`config.mk`:
```
export PLATFORM = asap7
export DESIGN_NAME = serial_alu_sequencer_flat
export DESIGN_NICKNAME = d
export VERILOG_FILES = /design/src/rtl/serial_alu_sequencer_if.sv /design/src/rtl/serial_alu_sequencer.sv /design/src/flat_wrapper.sv
export SDC_FILE = /design/constraint.sdc
export NUM_CORES = 1
export LEC_CHECK = 0
export BUFFER_PORTS_ARGS = -buffer_cell BUFx2_ASAP7_75t_R
export CAP_MARGIN = 20
export CORE_UTILIZATION = 60
export CORNER = BC
export CTS_BUF_LIST = BUFx4_ASAP7_75t_R
export CTS_CLUSTER_SIZE = 25
export DETAILED_ROUTE_END_ITERATION = 6
export GPL_ROUTABILITY_DRIVEN = 1
export PLACE_DENSITY = 0.86
export SLEW_MARGIN = 25
export SYNTH_ARGS = -nofsm -noshare
export SYNTH_HDL_FRONTEND = slang
export SYNTH_SLANG_ARGS = --single-unit
```
`constraint.sdc`:
```
# times in ps, capacitances in fF
create_clock -name clk -period 388 [get_ports clk]
set_input_delay 38.8 -clock clk [delete_from_list [all_inputs] [get_ports clk]]
set_output_delay 38.8 -clock clk [all_outputs]
set_load 2 [all_outputs]
```
`src/rtl/serial_alu_sequencer_if.sv`:
```
// Handshake and data bundle between a requester and the bit-serial ALU sequencer.
interface serial_alu_sequencer_if #(
  parameter int unsigned WIDTH = 8
);
  logic             start;
  logic [1:0]       op;
  logic [WIDTH-1:0] A;
  logic [WIDTH-1:0] B;
  logic             busy;
  logic             done;
  logic [WIDTH-1:0] result;
  logic             cout;
  logic             overflow;

  modport master (
    output start, op, A, B,
    input  busy, done, result, cout, overflow
  );

  modport slave (
    input  start, op, A, B,
    output busy, done, result, cout, overflow
  );
endinterface

```
`src/rtl/serial_alu_sequencer.sv`:
```
// Bit-serial add/sub/inc sequencer: feeds operands LSB-first through a 1-bit full adder
// with a registered carry and assembles a WIDTH-bit result plus carry/overflow flags.
module serial_alu_sequencer #(
  parameter int unsigned WIDTH = 8
) (
  input logic                    clk,
  input logic                    rst_n,
  serial_alu_sequencer_if.slave  bus
);
  typedef enum logic [1:0] {IDLE, RUN, DONE} state_t;
  typedef enum logic [1:0] {
    OP_ADD     = 2'b00,
    OP_ADD_INC = 2'b01,
    OP_SUB     = 2'b10,
    OP_INC     = 2'b11
  } op_t;

  localparam int unsigned CW = $clog2(WIDTH);
  localparam logic [CW-1:0] LAST = CW'(WIDTH - 1);

  state_t           state;
  logic [WIDTH-1:0] a_sr;
  logic [WIDTH-1:0] b_sr;
  logic [WIDTH-1:0] res_sr;
  logic [CW-1:0]    cnt;
  logic             c;
  logic             busy_q;
  logic             done_q;
  logic             cout_q;
  logic             ovf_q;

  logic             sum;
  logic             carry;
  logic [WIDTH-1:0] b_load;
  logic             c_load;

  always_comb begin
    sum   = a_sr[0] ^ b_sr[0] ^ c;
    carry = (a_sr[0] & b_sr[0]) | ((a_sr[0] ^ b_sr[0]) & c);
  end

  // SUB is A + ~B + 1; INC is A + 0 + 1, so B is never consulted for INC.
  always_comb begin
    b_load = bus.B;
    c_load = 1'b1;
    case (op_t'(bus.op))
      OP_ADD:     c_load = 1'b0;
      OP_ADD_INC: b_load = bus.B;
      OP_SUB:     b_load = ~bus.B;
      OP_INC:     b_load = '0;
      default:    b_load = bus.B;
    endcase
  end

  always_ff @(posedge clk) begin
    if (!rst_n) begin
      state  <= IDLE;
      a_sr   <= '0;
      b_sr   <= '0;
      res_sr <= '0;
      cnt    <= '0;
      c      <= 1'b0;
      busy_q <= 1'b0;
      done_q <= 1'b0;
      cout_q <= 1'b0;
      ovf_q  <= 1'b0;
    end else begin
      case (state)
        IDLE, DONE: begin
          done_q <= 1'b0;
          if (bus.start) begin
            a_sr   <= bus.A;
            b_sr   <= b_load;
            c      <= c_load;
            cnt    <= '0;
            busy_q <= 1'b1;
            state  <= RUN;
          end else begin
            state  <= IDLE;
          end
        end
        RUN: begin
          res_sr <= {sum, res_sr[WIDTH-1:1]};
          a_sr   <= a_sr >> 1;
          b_sr   <= b_sr >> 1;
          c      <= carry;
          cnt    <= cnt + 1'b1;
          if (cnt == LAST) begin
            cout_q <= carry;
            ovf_q  <= c ^ carry;
            busy_q <= 1'b0;
            done_q <= 1'b1;
            state  <= DONE;
          end
        end
        default: begin
          state  <= IDLE;
          busy_q <= 1'b0;
          done_q <= 1'b0;
        end
      endcase
    end
  end

  assign bus.busy     = busy_q;
  assign bus.done     = done_q;
  assign bus.result   = res_sr;
  assign bus.cout     = cout_q;
  assign bus.overflow = ovf_q;
endmodule

```
`src/flat_wrapper.sv`:
```
// flat-port wrapper written by rule: the top's interface ports become plain ports
module serial_alu_sequencer_flat 
#(
  parameter int unsigned WIDTH = 8
)
  (clk, rst_n, bus_start, bus_op, bus_A, bus_B, bus_busy, bus_done, bus_result, bus_cout, bus_overflow);
  serial_alu_sequencer_if #(.WIDTH(WIDTH)) bus_i ();
  input logic clk;
  input logic rst_n;
  input wire logic [$bits(bus_i.start)-1:0] bus_start;
  input wire logic [$bits(bus_i.op)-1:0] bus_op;
  input wire logic [$bits(bus_i.A)-1:0] bus_A;
  input wire logic [$bits(bus_i.B)-1:0] bus_B;
  output wire logic [$bits(bus_i.busy)-1:0] bus_busy;
  output wire logic [$bits(bus_i.done)-1:0] bus_done;
  output wire logic [$bits(bus_i.result)-1:0] bus_result;
  output wire logic [$bits(bus_i.cout)-1:0] bus_cout;
  output wire logic [$bits(bus_i.overflow)-1:0] bus_overflow;
  assign bus_i.start = bus_start;
  assign bus_i.op = bus_op;
  assign bus_i.A = bus_A;
  assign bus_i.B = bus_B;
  assign bus_busy = bus_i.busy;
  assign bus_done = bus_i.done;
  assign bus_result = bus_i.result;
  assign bus_cout = bus_i.cout;
  assign bus_overflow = bus_i.overflow;
  serial_alu_sequencer #(.WIDTH(WIDTH)) u_core (.clk(clk), .rst_n(rst_n), .bus(bus_i));
endmodule
```
`asap7_excerpts/config.mk`:
```
# Some lines of asap7/config.mk
# The design's config.mk overrides what is set with ?=.
export DONT_USE_CELLS          = *x1p*_ASAP7* *xp*_ASAP7*
export DONT_USE_CELLS          += SDF* ICG*
export IO_PLACER_H             ?= M4
export IO_PLACER_V             ?= M5
export MIN_ROUTING_LAYER       ?= M2
export MIN_CLK_ROUTING_LAYER   ?= M4
export MAX_ROUTING_LAYER       ?= M7
```
`asap7_excerpts/tech.lef`:
```
# Some lines of asap7/lef/asap7_tech_1x_201209.lef
LAYER M1
  TYPE ROUTING ;
  DIRECTION VERTICAL ;
  PITCH 0.036 ;
  WIDTH 0.018 ;
END M1
LAYER M2
  TYPE ROUTING ;
  DIRECTION HORIZONTAL ;
  WIDTH 0.018 ;
  PITCH 0.045 0.036 ;
END M2
LAYER M3
  TYPE ROUTING ;
  DIRECTION VERTICAL ;
  PITCH 0.036 ;
  WIDTH 0.018 ;
END M3
LAYER M4
  TYPE ROUTING ;
  DIRECTION HORIZONTAL ;
  PITCH 0.048 ;
  WIDTH 0.024 ;
END M4
LAYER M5
  TYPE ROUTING ;
  DIRECTION VERTICAL ;
  PITCH 0.048 ;
  WIDTH 0.024 ;
END M5
LAYER M6
  TYPE ROUTING ;
  DIRECTION HORIZONTAL ;
  PITCH 0.064 ;
  WIDTH 0.032 ;
END M6
LAYER M7
  TYPE ROUTING ;
  DIRECTION VERTICAL ;
  PITCH 0.064 ;
  WIDTH 0.032 ;
  TYPE ROUTING ;
  DIRECTION VERTICAL ;
END M7
# Some lines of asap7/lef/asap7sc7p5t_28_R_1x_220121a.lef
SITE asap7sc7p5t
  CLASS CORE ;
  SIZE 0.054 BY 0.270 ;
END asap7sc7p5t
```
`asap7_excerpts/setRC.tcl`:
```
# Some lines of asap7/setRC.tcl
# kohm/um and fF/um, for estimates until the routed wires are extracted.
set_layer_rc -layer M2 -resistance 4.62311E-02 -capacitance 1.84542E-01
set_layer_rc -layer M3 -resistance 3.63251E-02 -capacitance 1.53955E-01
set_layer_rc -layer M4 -resistance 2.03083E-02 -capacitance 1.89434E-01
set_layer_rc -layer M5 -resistance 1.93005E-02 -capacitance 1.71593E-01
set_layer_rc -layer M6 -resistance 1.18619E-02 -capacitance 1.76146E-01
set_layer_rc -layer M7 -resistance 1.25311E-02 -capacitance 1.47030E-01
set_wire_rc -signal -resistance 3.23151E-02 -capacitance 1.73323E-01
set_wire_rc -clock -resistance 5.13971E-02 -capacitance 1.44549E-01
```
`asap7_excerpts/cells.lib`:
```
/* An excerpt, not the whole library; the values are those that the flow read. Cells: for some kinds
   of gate, the type with the most instances after synthesis (run 1). Some cells of the worst setup
   path after synthesis (run 1) are included. Delay tables are given for some arcs of that path.
   Where several tables fit an arc's edges, the slowest sets its delay; tables that set no delay on
   this path are left out. The other tables are samples, cut to their first index points. All files
   have the units and conditions of the first. Everything else is left out. */
/* asap7/lib/NLDM/asap7sc7p5t_AO_RVT_FF_nldm_211120.lib.gz */
library (asap7sc7p5t_AO_RVT_FF_nldm_211120) {
  delay_model : table_lookup;
  capacitive_load_unit (1,ff);
  leakage_power_unit : "1pW";
  time_unit : "1ps";
  voltage_unit : "1V";
  nom_temperature : 0;
  nom_voltage : 0.77;
  operating_conditions (PVT_0P77V_0C) {
    process : 1;
    temperature : 0;
    voltage : 0.77;
  }
  power_lut_template (power_template_7x7_x1) {
    variable_1 : input_transition_time;
    variable_2 : total_output_net_capacitance;
  }
  cell (AO21x1_ASAP7_75t_R) {
    area : 0.08748;
    leakage_power () {
      value : 82.0151;
    }
    pin (Y) {
      direction : output;
      function : "(A1 * A2) + (B)";
      internal_power () {
        related_pin : "B";
        when : "(!A1 * !A2)";
        rise_power (power_template_7x7_x1) {
          index_1 ("5, 10");
          index_2 ("0.72, 1.44, 2.88");
          values ( \
            "0.124563, 0.130423, 0.135505", \
            "0.118582, 0.123404, 0.128664" \
          );
        }
      }
    }
    pin (A1) {
      direction : input;
      capacitance : 0.620008;
      rise_capacitance : 0.620008;
      fall_capacitance : 0.611597;
    }
    pin (A2) {
      direction : input;
      capacitance : 0.634173;
      rise_capacitance : 0.634173;
      fall_capacitance : 0.634001;
    }
    pin (B) {
      direction : input;
      capacitance : 0.634463;
      rise_capacitance : 0.626818;
      fall_capacitance : 0.634463;
    }
  }
}
/* asap7/lib/NLDM/asap7sc7p5t_INVBUF_RVT_FF_nldm_220122.lib.gz */
library (asap7sc7p5t_INVBUF_RVT_FF_nldm_211120) {
  lu_table_template (delay_template_7x7_x1) {
    variable_1 : input_net_transition;
    variable_2 : total_output_net_capacitance;
  }
  cell (INVx1_ASAP7_75t_R) {
    area : 0.04374;
    leakage_power () {
      value : 32.6162;
    }
    pin (Y) {
      direction : output;
      function : "!A";
      timing () {
        related_pin : "A";
        timing_sense : negative_unate;
        timing_type : combinational;
        cell_fall (delay_template_7x7_x1) {
          index_1 ("5, 10, 20, 40, 80, 160, 320");
          index_2 ("0.72, 1.44, 2.88, 5.76, 11.52, 23.04, 46.08");
          values ( \
            "4.69356, 6.37879, 9.72935, 16.3992, 29.7051, 56.2699, 109.458", \
            "5.91043, 7.93671, 11.3697, 17.9746, 31.2557, 57.8164, 110.967", \
            "7.4414, 10.1602, 14.3589, 21.2492, 34.4354, 61.0358, 114.182", \
            "9.35102, 13.0167, 18.6943, 27.2499, 40.9069, 67.4718, 120.526", \
            "11.6061, 16.525, 24.021, 35.6269, 53.035, 80.1167, 133.667", \
            "14.0438, 20.6049, 30.6629, 45.8437, 69.4384, 104.651, 159.314", \
            "15.9662, 24.7547, 38.2493, 58.9832, 90.5531, 137.12, 207.424" \
          );
        }
      }
    }
    pin (A) {
      direction : input;
      capacitance : 0.683716;
      rise_capacitance : 0.683678;
      fall_capacitance : 0.683716;
    }
  }
}
/* asap7/lib/NLDM/asap7sc7p5t_SIMPLE_RVT_FF_nldm_211120.lib.gz */
library (asap7sc7p5t_SIMPLE_RVT_FF_nldm_250407) {
  lu_table_template (delay_template_7x7) {
    variable_1 : input_net_transition;
    variable_2 : total_output_net_capacitance;
  }
  cell (XNOR2x2_ASAP7_75t_R) {
    area : 0.16038;
    pin (Y) {
      direction : output;
      function : "(A * B) + (!A * !B)";
      timing () {
        related_pin : "B";
        timing_sense : negative_unate;
        timing_type : combinational;
        when : "!A";
        cell_fall (delay_template_7x7) {
          index_1 ("5, 10, 20, 40, 80, 160, 320");
          index_2 ("1.44, 2.88, 5.76, 11.52, 23.04, 46.08, 92.16");
          values ( \
            "24.56, 27.1547, 31.4057, 38.8004, 52.5193, 79.3931, 132.907", \
            "25.7601, 28.3497, 32.6001, 39.9901, 53.7281, 80.5736, 134.113", \
            "27.6704, 30.2613, 34.5213, 41.9206, 55.6373, 82.525, 136.033", \
            "30.3133, 32.8804, 37.1038, 44.4967, 58.2212, 85.0833, 138.608", \
            "34.0129, 36.5606, 40.8017, 48.1692, 61.8567, 88.7215, 142.259", \
            "38.8308, 41.4018, 45.6585, 53.0398, 66.7461, 93.5975, 147.034", \
            "44.7823, 47.3656, 51.6344, 59.0338, 72.7726, 99.6366, 153.142" \
          );
        }
      }
    }
    pin (A) {
      direction : input;
      capacitance : 1.08224;
      rise_capacitance : 1.07583;
      fall_capacitance : 1.08224;
    }
    pin (B) {
      direction : input;
      capacitance : 1.01434;
      rise_capacitance : 1.01434;
      fall_capacitance : 0.918217;
    }
  }
}
/* asap7/lib/NLDM/asap7sc7p5t_SEQ_RVT_FF_nldm_220123.lib */
library (asap7sc7p5t_SEQ_RVT_FF_nldm_220123) {
  lu_table_template (delay_template_7x7) {
    variable_1 : input_net_transition;
    variable_2 : total_output_net_capacitance;
  }
  power_lut_template (passive_power_template_7x1) {
    variable_1 : input_transition_time;
  }
  cell (DFFHQNx1_ASAP7_75t_R) {
    area : 0.2916;
    leakage_power () {
      value : 150.698;
    }
    pin (QN) {
      direction : output;
      function : "IQN";
      timing () {
        related_pin : "CLK";
        timing_sense : non_unate;
        timing_type : rising_edge;
        cell_rise (delay_template_7x7) {
          index_1 ("5, 10, 20, 40, 80, 160, 320");
          index_2 ("0.72, 1.44, 2.88, 5.76, 11.52, 23.04, 46.08");
          values ( \
            "33.7549, 37.0862, 42.5329, 51.6495, 67.6078, 98.0141, 158.312", \
            "35.3278, 38.6193, 44.0722, 53.2093, 69.1807, 99.5755, 159.863", \
            "37.8917, 41.225, 46.6707, 55.7888, 71.7458, 102.15, 162.447", \
            "41.5975, 44.9369, 50.3807, 59.4977, 75.4545, 105.863, 166.15", \
            "46.4214, 49.7606, 55.2055, 64.3239, 80.2705, 110.691, 170.977", \
            "52.6827, 56.0193, 61.4665, 70.5944, 86.5556, 116.977, 177.287", \
            "60.1412, 63.481, 68.9239, 78.0464, 94.0076, 124.42, 184.711" \
          );
        }
      }
    }
    pin (CLK) {
      direction : input;
      capacitance : 0.52201;
      rise_capacitance : 0.517449;
      fall_capacitance : 0.52201;
      internal_power () {
        when : "(!D * !QN)";
        fall_power (passive_power_template_7x1) {
          index_1 ("5, 10, 20");
          values ( \
            "0.729938, 0.724046, 0.718802" \
          );
        }
      }
    }
    pin (D) {
      direction : input;
      capacitance : 0.62135;
      rise_capacitance : 0.62135;
      fall_capacitance : 0.619256;
    }
    ff (IQN,IQNN) {
      clocked_on : "CLK";
      next_state : "!D";
    }
  }
}
```
# After elaboration in Yosys (flattened, before gate mapping)
# Index checks and enable logic that the tools add are counted.
# totals
wordCells	49
reg_bits	34
inputBits	21
out_inout_bits	12
# op_classes
bitwise	7
n_addsub	1
n_reduce_logical	8
n_mux	16
eq_ne	7
# op_table
operator	count
one-hot mux 8 bit (2 select lines)	3
two-way mux 8 bit	2
NOT 8 bit	1
AND reduction 2 bit	4
equality test 2 bit (second input constant)	3
one-hot mux 3 bit (2 select lines)	1
two-way mux 1 bit	5
logical NOT 2 bit	2
one-hot mux 1 bit (2 select lines)	2
one-hot mux 2 bit (2 select lines)	1
adder 3 x 1 -> 3 bit (second input constant)	1
equality test 3 bit (second input constant)	1
two-way mux 3 bit	1
bitwise XOR 1 bit	3
bitwise AND 1 bit	2
equality test 2 x 1 -> 1 bit (second input constant)	1
two-way mux 2 bit	1
!= test 2 x 1 -> 1 bit (second input constant)	1
!= test 2 bit (second input constant)	1
nonzero test 2 bit	1
OR reduction 2 bit	1
OR 1 bit	1

# Depth between registers and ports, before layout
# Gate-level depths: netlist (run 1).
# depth
word_depth	4
depth_mapped	6
ltp_nobuf	5

# Worst setup path before layout (run 1)
# Ideal clock, no wire load.
# synth_timing
path_type	reg-to-reg
start	reg u_core.c
end	reg u_core.ovf_q (netlist: u_core.bus.overflow)
required_ps	372.8
setup_time_ps	15.2
stages_incl_launch_ff	6
n_path_buf	0
arrival_ps	137.8
synth_period_minus_slack_ps	153.0
path_slack_ps	235.0
path_cell_list	DFFHQNx1 -> INVx1 -> FAx1 -> XNOR2x2 -> NAND2x1 -> OA211x2
# synth_via
elab_chain_len	3
# synth_rtl
element	line	source
start, declared	serial_alu_sequencer.sv:26	logic c;
start signal, assigned	serial_alu_sequencer.sv:74	c <= c_load;
start signal, assigned	serial_alu_sequencer.sv:86	c <= carry;
bitwise AND 1 bit	serial_alu_sequencer.sv:39	carry = (a_sr[0] & b_sr[0]) | ((a_sr[0] ^ b_sr[0]) & c);
OR 1 bit	serial_alu_sequencer.sv:39	
bitwise XOR 1 bit (*)	serial_alu_sequencer.sv:90	ovf_q <= c ^ carry;
end signal, assigned	serial_alu_sequencer.sv:90	
end, declared	serial_alu_sequencer.sv:30	logic ovf_q;
# Every way passes the cells marked *; elsewhere a longest branch is shown, timed or not.
# A chain may end at the register's enable or synchronous reset.

# Worst setup path in the final report (run 1)
# layout_timing
start	reg u_core.state[0]
end	reg u_core.cnt[2]
# layout_via
elab_chain_len	4
# layout_rtl
element	line	source
start, declared	serial_alu_sequencer.sv:21	state_t state;
start signal, assigned	serial_alu_sequencer.sv:57	state <= IDLE;
start signal, assigned	serial_alu_sequencer.sv:77	state <= RUN;
start signal, assigned	serial_alu_sequencer.sv:79	state <= IDLE;
equality test 2 bit or logical NOT 2 bit (tied branches)	serial_alu_sequencer.sv:68	case (state)
OR reduction 2 bit	serial_alu_sequencer.sv:68	
!= test 2 bit (no line) or nonzero test 2 bit (tied branches)	n/a	
AND reduction 2 bit (no line)	n/a	
end signal, assigned	serial_alu_sequencer.sv:87	cnt <= cnt + 1'b1;
end, declared	serial_alu_sequencer.sv:25	logic [CW-1:0] cnt;
# Parallel ways exist; a longest one is shown, timed or not.

# Use of the excerpt's cells after synthesis (run 1)
# synth_cell_usage
cell	count	area_um2
DFFHQNx1	34	9.914
INVx1	27	1.181
AO21x1	17	1.487
XNOR2x2	1	0.160
types not in the excerpt (22)	113	11.722
all cells	192	24.465

# Worst setup path after synthesis (run 1), arc by arc
# Ideal clock, no wire load.
# synth_path_start
path_type	reg-to-reg
launch_clock_arrival_ps	0.0
# synth_arcs
cell	arc	edge_in_out	input_transition_ps	fanout	load_cap_fF	cell_delay_ps	t_out_ps
DFFHQNx1	CLK -> QN	rise -> rise	0.0	2	1.76	36.8	36.8
INVx1	A -> Y	rise -> fall	19.3	2	2.60	13.3	50.1
FAx1	A -> CON	fall -> rise	16.8	3	3.33	30.7	80.8
XNOR2x2	B -> Y	rise -> fall	53.2	1	1.08	30.9	111.7
NAND2x1	B -> Y	fall -> rise	8.5	1	0.44	6.5	118.2
OA211x2	B -> Y	rise -> rise	10.9	1	0.62	19.6	137.8
# synth_capture
arrival_ps	137.8
required_ps	372.8
path_slack_ps	235.0

==> results of run 1 <==
## cell families after synthesis
| family | after synthesis |
|---|---|
| XOR/XNOR | 1 |
| AND/OR/NAND/NOR | 46 |
| adder cells (fa/ha/maj) | 1 |
| AO/OA/AOI/OAI | 70 |
| flip-flops | 34 |
| buffers and inverters | 40 |
## metrics by stage
step / total power [W] / worst slack, ps / area, um2 / std cells
3_3_place_gp: 0.0002103 / 199.9 / 27.13 / 259
3_5_place_dp: 0.0002115 / 196.3 / 27.13 / 259
6_report: 0.0002870 / 196.0 / 27.82 / 267
4_1_cts: 0.0002871 / 198.2 / 27.82 / 267
2_1_floorplan: 0.0002011 / 235.0 / 24.47 / 192
5_1_grt: 0.0002937 / 190.0 / 27.82 / 267
## flip-flops by register name (all words and copies together), names as in the netlist
| register | cells |
|---|---|
| u_core.bus.cout | 1 |
| u_core.state | 2 |
| u_core.c | 1 |
| u_core.b_sr | 8 |
| u_core.bus.done | 1 |
| u_core.bus.busy | 1 |
| u_core.cnt | 3 |
| u_core.bus.overflow | 1 |
| u_core.bus.result | 8 |
| u_core.a_sr | 8 |
## final timing paths
kind	cells after the start	start	to	slack, ps
setup / recovery	4	u_core.state[0]	u_core.cnt[2]	196
hold / removal	4	bus_B[5]	u_core.b_sr[5]	23
setup reg to reg	4	u_core.state[0]	u_core.cnt[2]	196
hold reg to reg	2	u_core.b_sr[7]	u_core.b_sr[7]	46
## final cells by class
cell class	instances	area, um2	area share (%)
Clock buffer	5	0.5103	1.834
Clock inverter	3	0.1750	0.6289
Sequential cell	34	9.914	35.64
Timing Repair Buffer	32	2.333	8.386
Multi-Input combinational cell	118	12.25	44.03
Tap cell	46	1.341	4.822
Inverter	29	1.298	4.665
## report_power, final
| part | switching [W] | leakage [nW] | internal, W |
|---|---|---|---|
| Sequential | 0.00000478 | 5.53 | 0.000143 |
| Combinational | 0.0000296 | 10.8 | 0.0000291 |
| Clock | 0.0000466 | 0.478 | 0.0000334 |
## routing by layer
metal | part of all wire, % | vias to the layer above | track usage (%)
M7 | 0 | - | 0
M5 | 5.1 | 2 | 3.781
M1 | - | 711 | -
M6 | 0 | 0 | 0
M4 | 7.5 | 19 | 2.521
M2 | 37 | 907 | 15.26
M3 | 50 | 88 | 16.26
## synth_stat cells
master,count
AND2x2,13
AO21x2,1
OA22x2,6
NOR3x1,1
BUFx2,7
NOR2x1,2
NAND2x2,1
DFFHQNx1,34
AND2x4,1
AO21x1,17
BUFx3,2
OA211x2,12
OR3x1,10
XNOR2x2,1
OAI21x1,3
BUFx6f,1
OA21x2,15
INVx1,27
AOI21x1,7
BUFx8,1
INVx2,2
AND3x1,6
AO32x1,8
NAND2x1,12
AOI211x1,1
FAx1,1
## worst reg2reg max path, stage by stage (launching register included)
cell	delay, ps
DFFHQNx1	60
INVx2	36
NAND2x1	39
OA211x2	34
AOI211x1	11
==> flow_summary.yaml, run 1 <==
outcome:
  status: "completed"
cells_and_area:
  layout.nets: 242
  diodes: 0
  areaGrowthSynthToFinish_pct: 13.71
  fillers: 233
  final_layout_size_suffix_gt1_share_pct: 41.63
  final_util_pct: 70.90
  final_cell_mix: "34 x DFFHQNx1, 32 x BUFx2, 27 x INVx1, 17 x AO21x1, 15 x OA21x2"
  layout_commonest_cell: "DFFHQNx1"
drt:
  dr.pass1.iters: 2
  m4_length_um: 31
  drt-total-wl_um: 411
  num_vias: 1727
  via_per_inst: 6.468
  drc: 0
  dr_wl_m3_um: 206
  final_antenna_net_count: 0
  routedWlPerCell_um: 1.539
  wl_m2_um: 151
  drt-initial-drc-count: 35
worst_setup_path:
  crit_chain: "INVx2, NAND2x1, OA211x2, AOI211x1"
  worstSetupEndpointType: "register"
  cp_max_fo: 19
  max_stage_delay_ps: 60
  path_buf_inv: 1
  worst_ep_required_time_ps: 416
  path_delay_family: "flip-flops"
  cp_data_arrival_time_ps: 220
  worstSetupStartpointType: "register"
  crit_slowest_cell: "DFFHQNx1"
  crit_type: "reg -> reg"
grt:
  grt_pass1_vias: 1673
  grt-ovfl-total: 0
  grt_pass1_wl_um: 687
  grt_max_degree: 28
  grt_usage_pct: 7.734
sta:
  tightest_slew_ps: 102.6
  period_share_pct: 49.49
  finalCriticalPeriod_ps: 192.0
  timing.fmax_mhz: 5208
  finalSetupViolations: 0
  hold_ws_ps: 23.13
  finalClockSkew_ps: 2.264
  hold_violations: 0
  relSlewSlack_pct: 67.92
  rsz0062_at_grt: "false"
  tns_ps: 0
  slew_viol_final: 0
synth:
  yosys.area_share.simple_pct: 17.22
  yosys-top-cells-area: "DFFHQNx1 41%, OA21x2 6.3%, AO21x1 6.1%"
  postSynthCellCount: 192
  netlist_area_um2: 24.47
  post_synth_xor_area_fraction_pct: 0.6555
  ys_ff_latch: 34
  synthAdderAreaFrac_pct: 0.8343
  yosys_warnings: 1
  avgSynthCellArea_um2: 0.1274
  synth_compound_area_share_pct: 31.35
  synth.yosys.seq_area_share_pct: 40.52
  synth_top_cell_by_area: "DFFHQNx1"
  synth.distinct_cells: 26
  yosysTopAreaCellShare_pct: 40.52
  synth_comb_area_leader: "compound AO/OA/AOI/OAI gates"
  syn_nets: 214
pwr:
  ir_worst_vdd_uv: 3371
  leakage_nw: 16.86
  power_density_nw_per_um2: 10320
clocking:
  ctsHtreeMaxLevel: 2
  path_clk_slew_ps: 17
  cts_sinks: 34
  worstSkewPairLatency_ps: 41
  ctsHoldBuffers: 0
  clockRootBuffer: "BUFx4"
  numCtsBuffers: 5
  tritoncts: "built"
  postCtsSetupBuffers: 0
  ctsResizeCount: 0
  clock_path_buffers: 2
place:
  io_buffers: 32
  place_congestion: 0.4894
  place_hpwl_um: 312.3
die:
  dieArea_um2: 70.31
  start_util_pct: 62.36
  die_w_um: 8.385
  num_io_pins: 33
  row_count: 23
  core_um2: 39.23
  fp.dieH_um: 8.385
flow_run:
  cap_violations: 0
worst_hold_path:
  worstHoldPathType: "in -> reg"
No activity file was read; power rests on OpenSTA's default activity.
==> inputs of run 2 (changes only) <==
CORE_UTILIZATION = 52   (was 60)
PLACE_DENSITY = 0.79   (was 0.86)
clock period = 160 ps   (was 388 ps; I/O delays follow)
==> flow_summary.yaml, run 2 (synthesized netlist as in run 1, its figures left out) <==
outcome:
  status: "completed"
grt:
  grt-ovfl-total: 0
  grt_pass1_wl_um: 683
  grt_pass1_vias: 1629
  grt_max_degree: 24
  grt_usage_pct: 6.698
clocking:
  tritoncts: "built"
  path_clk_slew_ps: 15
  clockRootBuffer: "BUFx4"
  clock_path_buffers: 2
  postCtsSetupBuffers: 0
  worstSkewPairLatency_ps: 40
  numCtsBuffers: 5
  ctsHtreeMaxLevel: 2
  ctsHoldBuffers: 0
  ctsResizeCount: 0
  cts_sinks: 34
place:
  place_hpwl_um: 301.4
  io_buffers: 32
  place_congestion: 0.4883
cells_and_area:
  areaGrowthSynthToFinish_pct: 17.88
  final_cell_mix: "34 x DFFHQNx1, 32 x BUFx2, 27 x INVx1, 17 x AO21x1, 15 x OA21x2"
  fillers: 260
  diodes: 0
  layout.nets: 253
  layout_commonest_cell: "DFFHQNx1"
  final_layout_size_suffix_gt1_share_pct: 43.91
sta:
  finalSetupViolations: 0
  slew_viol_final: 0
  tightest_slew_ps: 68.41
  tns_ps: 0
  period_share_pct: 98.33
  relSlewSlack_pct: 78.62
  timing.fmax_mhz: 6356
  hold_violations: 0
  finalClockSkew_ps: 1.914
  finalCriticalPeriod_ps: 157.3
  rsz0062_at_grt: "true"
drt:
  m4_length_um: 35
  routedWlPerCell_um: 1.396
  final_antenna_net_count: 0
  via_per_inst: 6.225
  num_vias: 1743
  dr_wl_m3_um: 173
  drt-total-wl_um: 391
  dr.pass1.iters: 3
  wl_m2_um: 164
  drt-initial-drc-count: 54
  drc: 0
worst_setup_path:
  reg2reg_depth: 5
  max_stage_delay_ps: 48
  path_delay_family: "compound AO/OA/AOI/OAI gates"
  crit_type: "reg -> reg"
  ff2ff_setup_slack_ps: 3
  crit_chain: "BUFx6f, AND2x4, AO21x2, OA211x2, AOI211x1"
  worstSetupStartpointType: "register"
  r2r-end: "u_core.cnt[2]"
  worstSetupEndpointType: "register"
  path_buf_inv: 1
  startpoint: "u_core.state[0]"
  worst_ep_required_time_ps: 188
  crit_slowest_cell: "DFFHQNx1"
  r2r_start: "u_core.state[0]"
  worst-path-stages: 5
  cp_data_arrival_time_ps: 185
  cp_max_fo: 7
  cp-endpoint: "u_core.cnt[2]"
pwr:
  power_density_nw_per_um2: 23850
  finalPower_w: 0.0006877
  leakage_nw: 18.04
  ir_worst_vdd_uv: 4603
flow_run:
  cap_violations: 0
die:
  fp.dieH_um: 8.859
  start_util_pct: 53.27
  row_count: 25
  num_io_pins: 33
  dieArea_um2: 78.48
  die_w_um: 8.859
  core_um2: 45.93
worst_hold_path:
  worstHoldPathType: "in -> reg"
[run 2: changes by cell type in the layout (fill, tap and decap cells not counted)]
cell	change
BUFx3	+10
INVx2	-2
BUFx6f	+1
[run 2: power breakdown]
group / leakage, nW / switching [W] / total (W) / internal [W]
Clock: 0.413 / 0.0000999 / 0.000177 / 0.0000771
Sequential: 5.53 / 0.00000965 / 0.000358 / 0.000348
Combinational: 12.1 / 0.0000744 / 0.000153 / 0.0000783
Total: 18.0 / 0.000184 / 0.000688 / 0.000504
[run 2: area by class of cell]
type	count	area, um2	area share, %
repair buffers	43	3.353	11.63
clock buffers	5	0.5103	1.769
clock inverters	1	0.05832	0.2022
flip-flops and latches	34	9.914	34.38
multi-input cells	118	12.25	42.47
inverters	29	1.298	4.500
well taps	50	1.458	5.056
[run 2: worst min path at each step]
stage / startpoint / to / slack, ps / cells after the start
floorplan: bus_B[2] / u_core.b_sr[2] / 30 / 3
global placement: bus_B[2] / u_core.b_sr[2] / 44 / 4
detailed placement: bus_B[6] / u_core.b_sr[6] / 45 / 4
CTS: bus_B[6] / u_core.b_sr[6] / 1 / 4
global route: bus_A[5] / u_core.a_sr[5] / 0.9 / 3
finish: bus_B[6] / u_core.b_sr[6] / 1 / 4
[run 2: stage by stage]
| stage | hold slack (ps) | instance area, um2 | setup WS [ps] | instances | util, % |
|---|---|---|---|---|---|
| after floorplan | 30.30 | 24.47 | 7.036 | 192 | - |
| after CTS | 0.9821 | 28.84 | 1.894 | 280 | 62.79 |
| final | 0.9895 | 28.84 | 2.667 | 280 | 62.79 |
| after global placement | 44.35 | 28.27 | 8.525 | 274 | 61.56 |
| after global routing | 0.8526 | 28.84 | -1.101 | 280 | 62.79 |
| after detailed placement | 44.84 | 28.27 | 6.675 | 274 | 61.56 |
[run 2: worst register-to-register path: cells and delay by family (launching register included)]
family,cells,stage delay (ps)
compound gates,3,62
buf+inv,1,20
flops,1,48
simple gates,1,15
[run 2: layer usage]
layer | GRT usage [%] | vias up | share of wire [%]
M1 | - | 731 | -
M2 | 15.14 | 916 | 42
M3 | 12.00 | 77 | 44
M4 | 2.907 | 19 | 9.0
M5 | 2.879 | 0 | 4.6
M6 | 0 | 0 | 0
M7 | 0 | - | 0
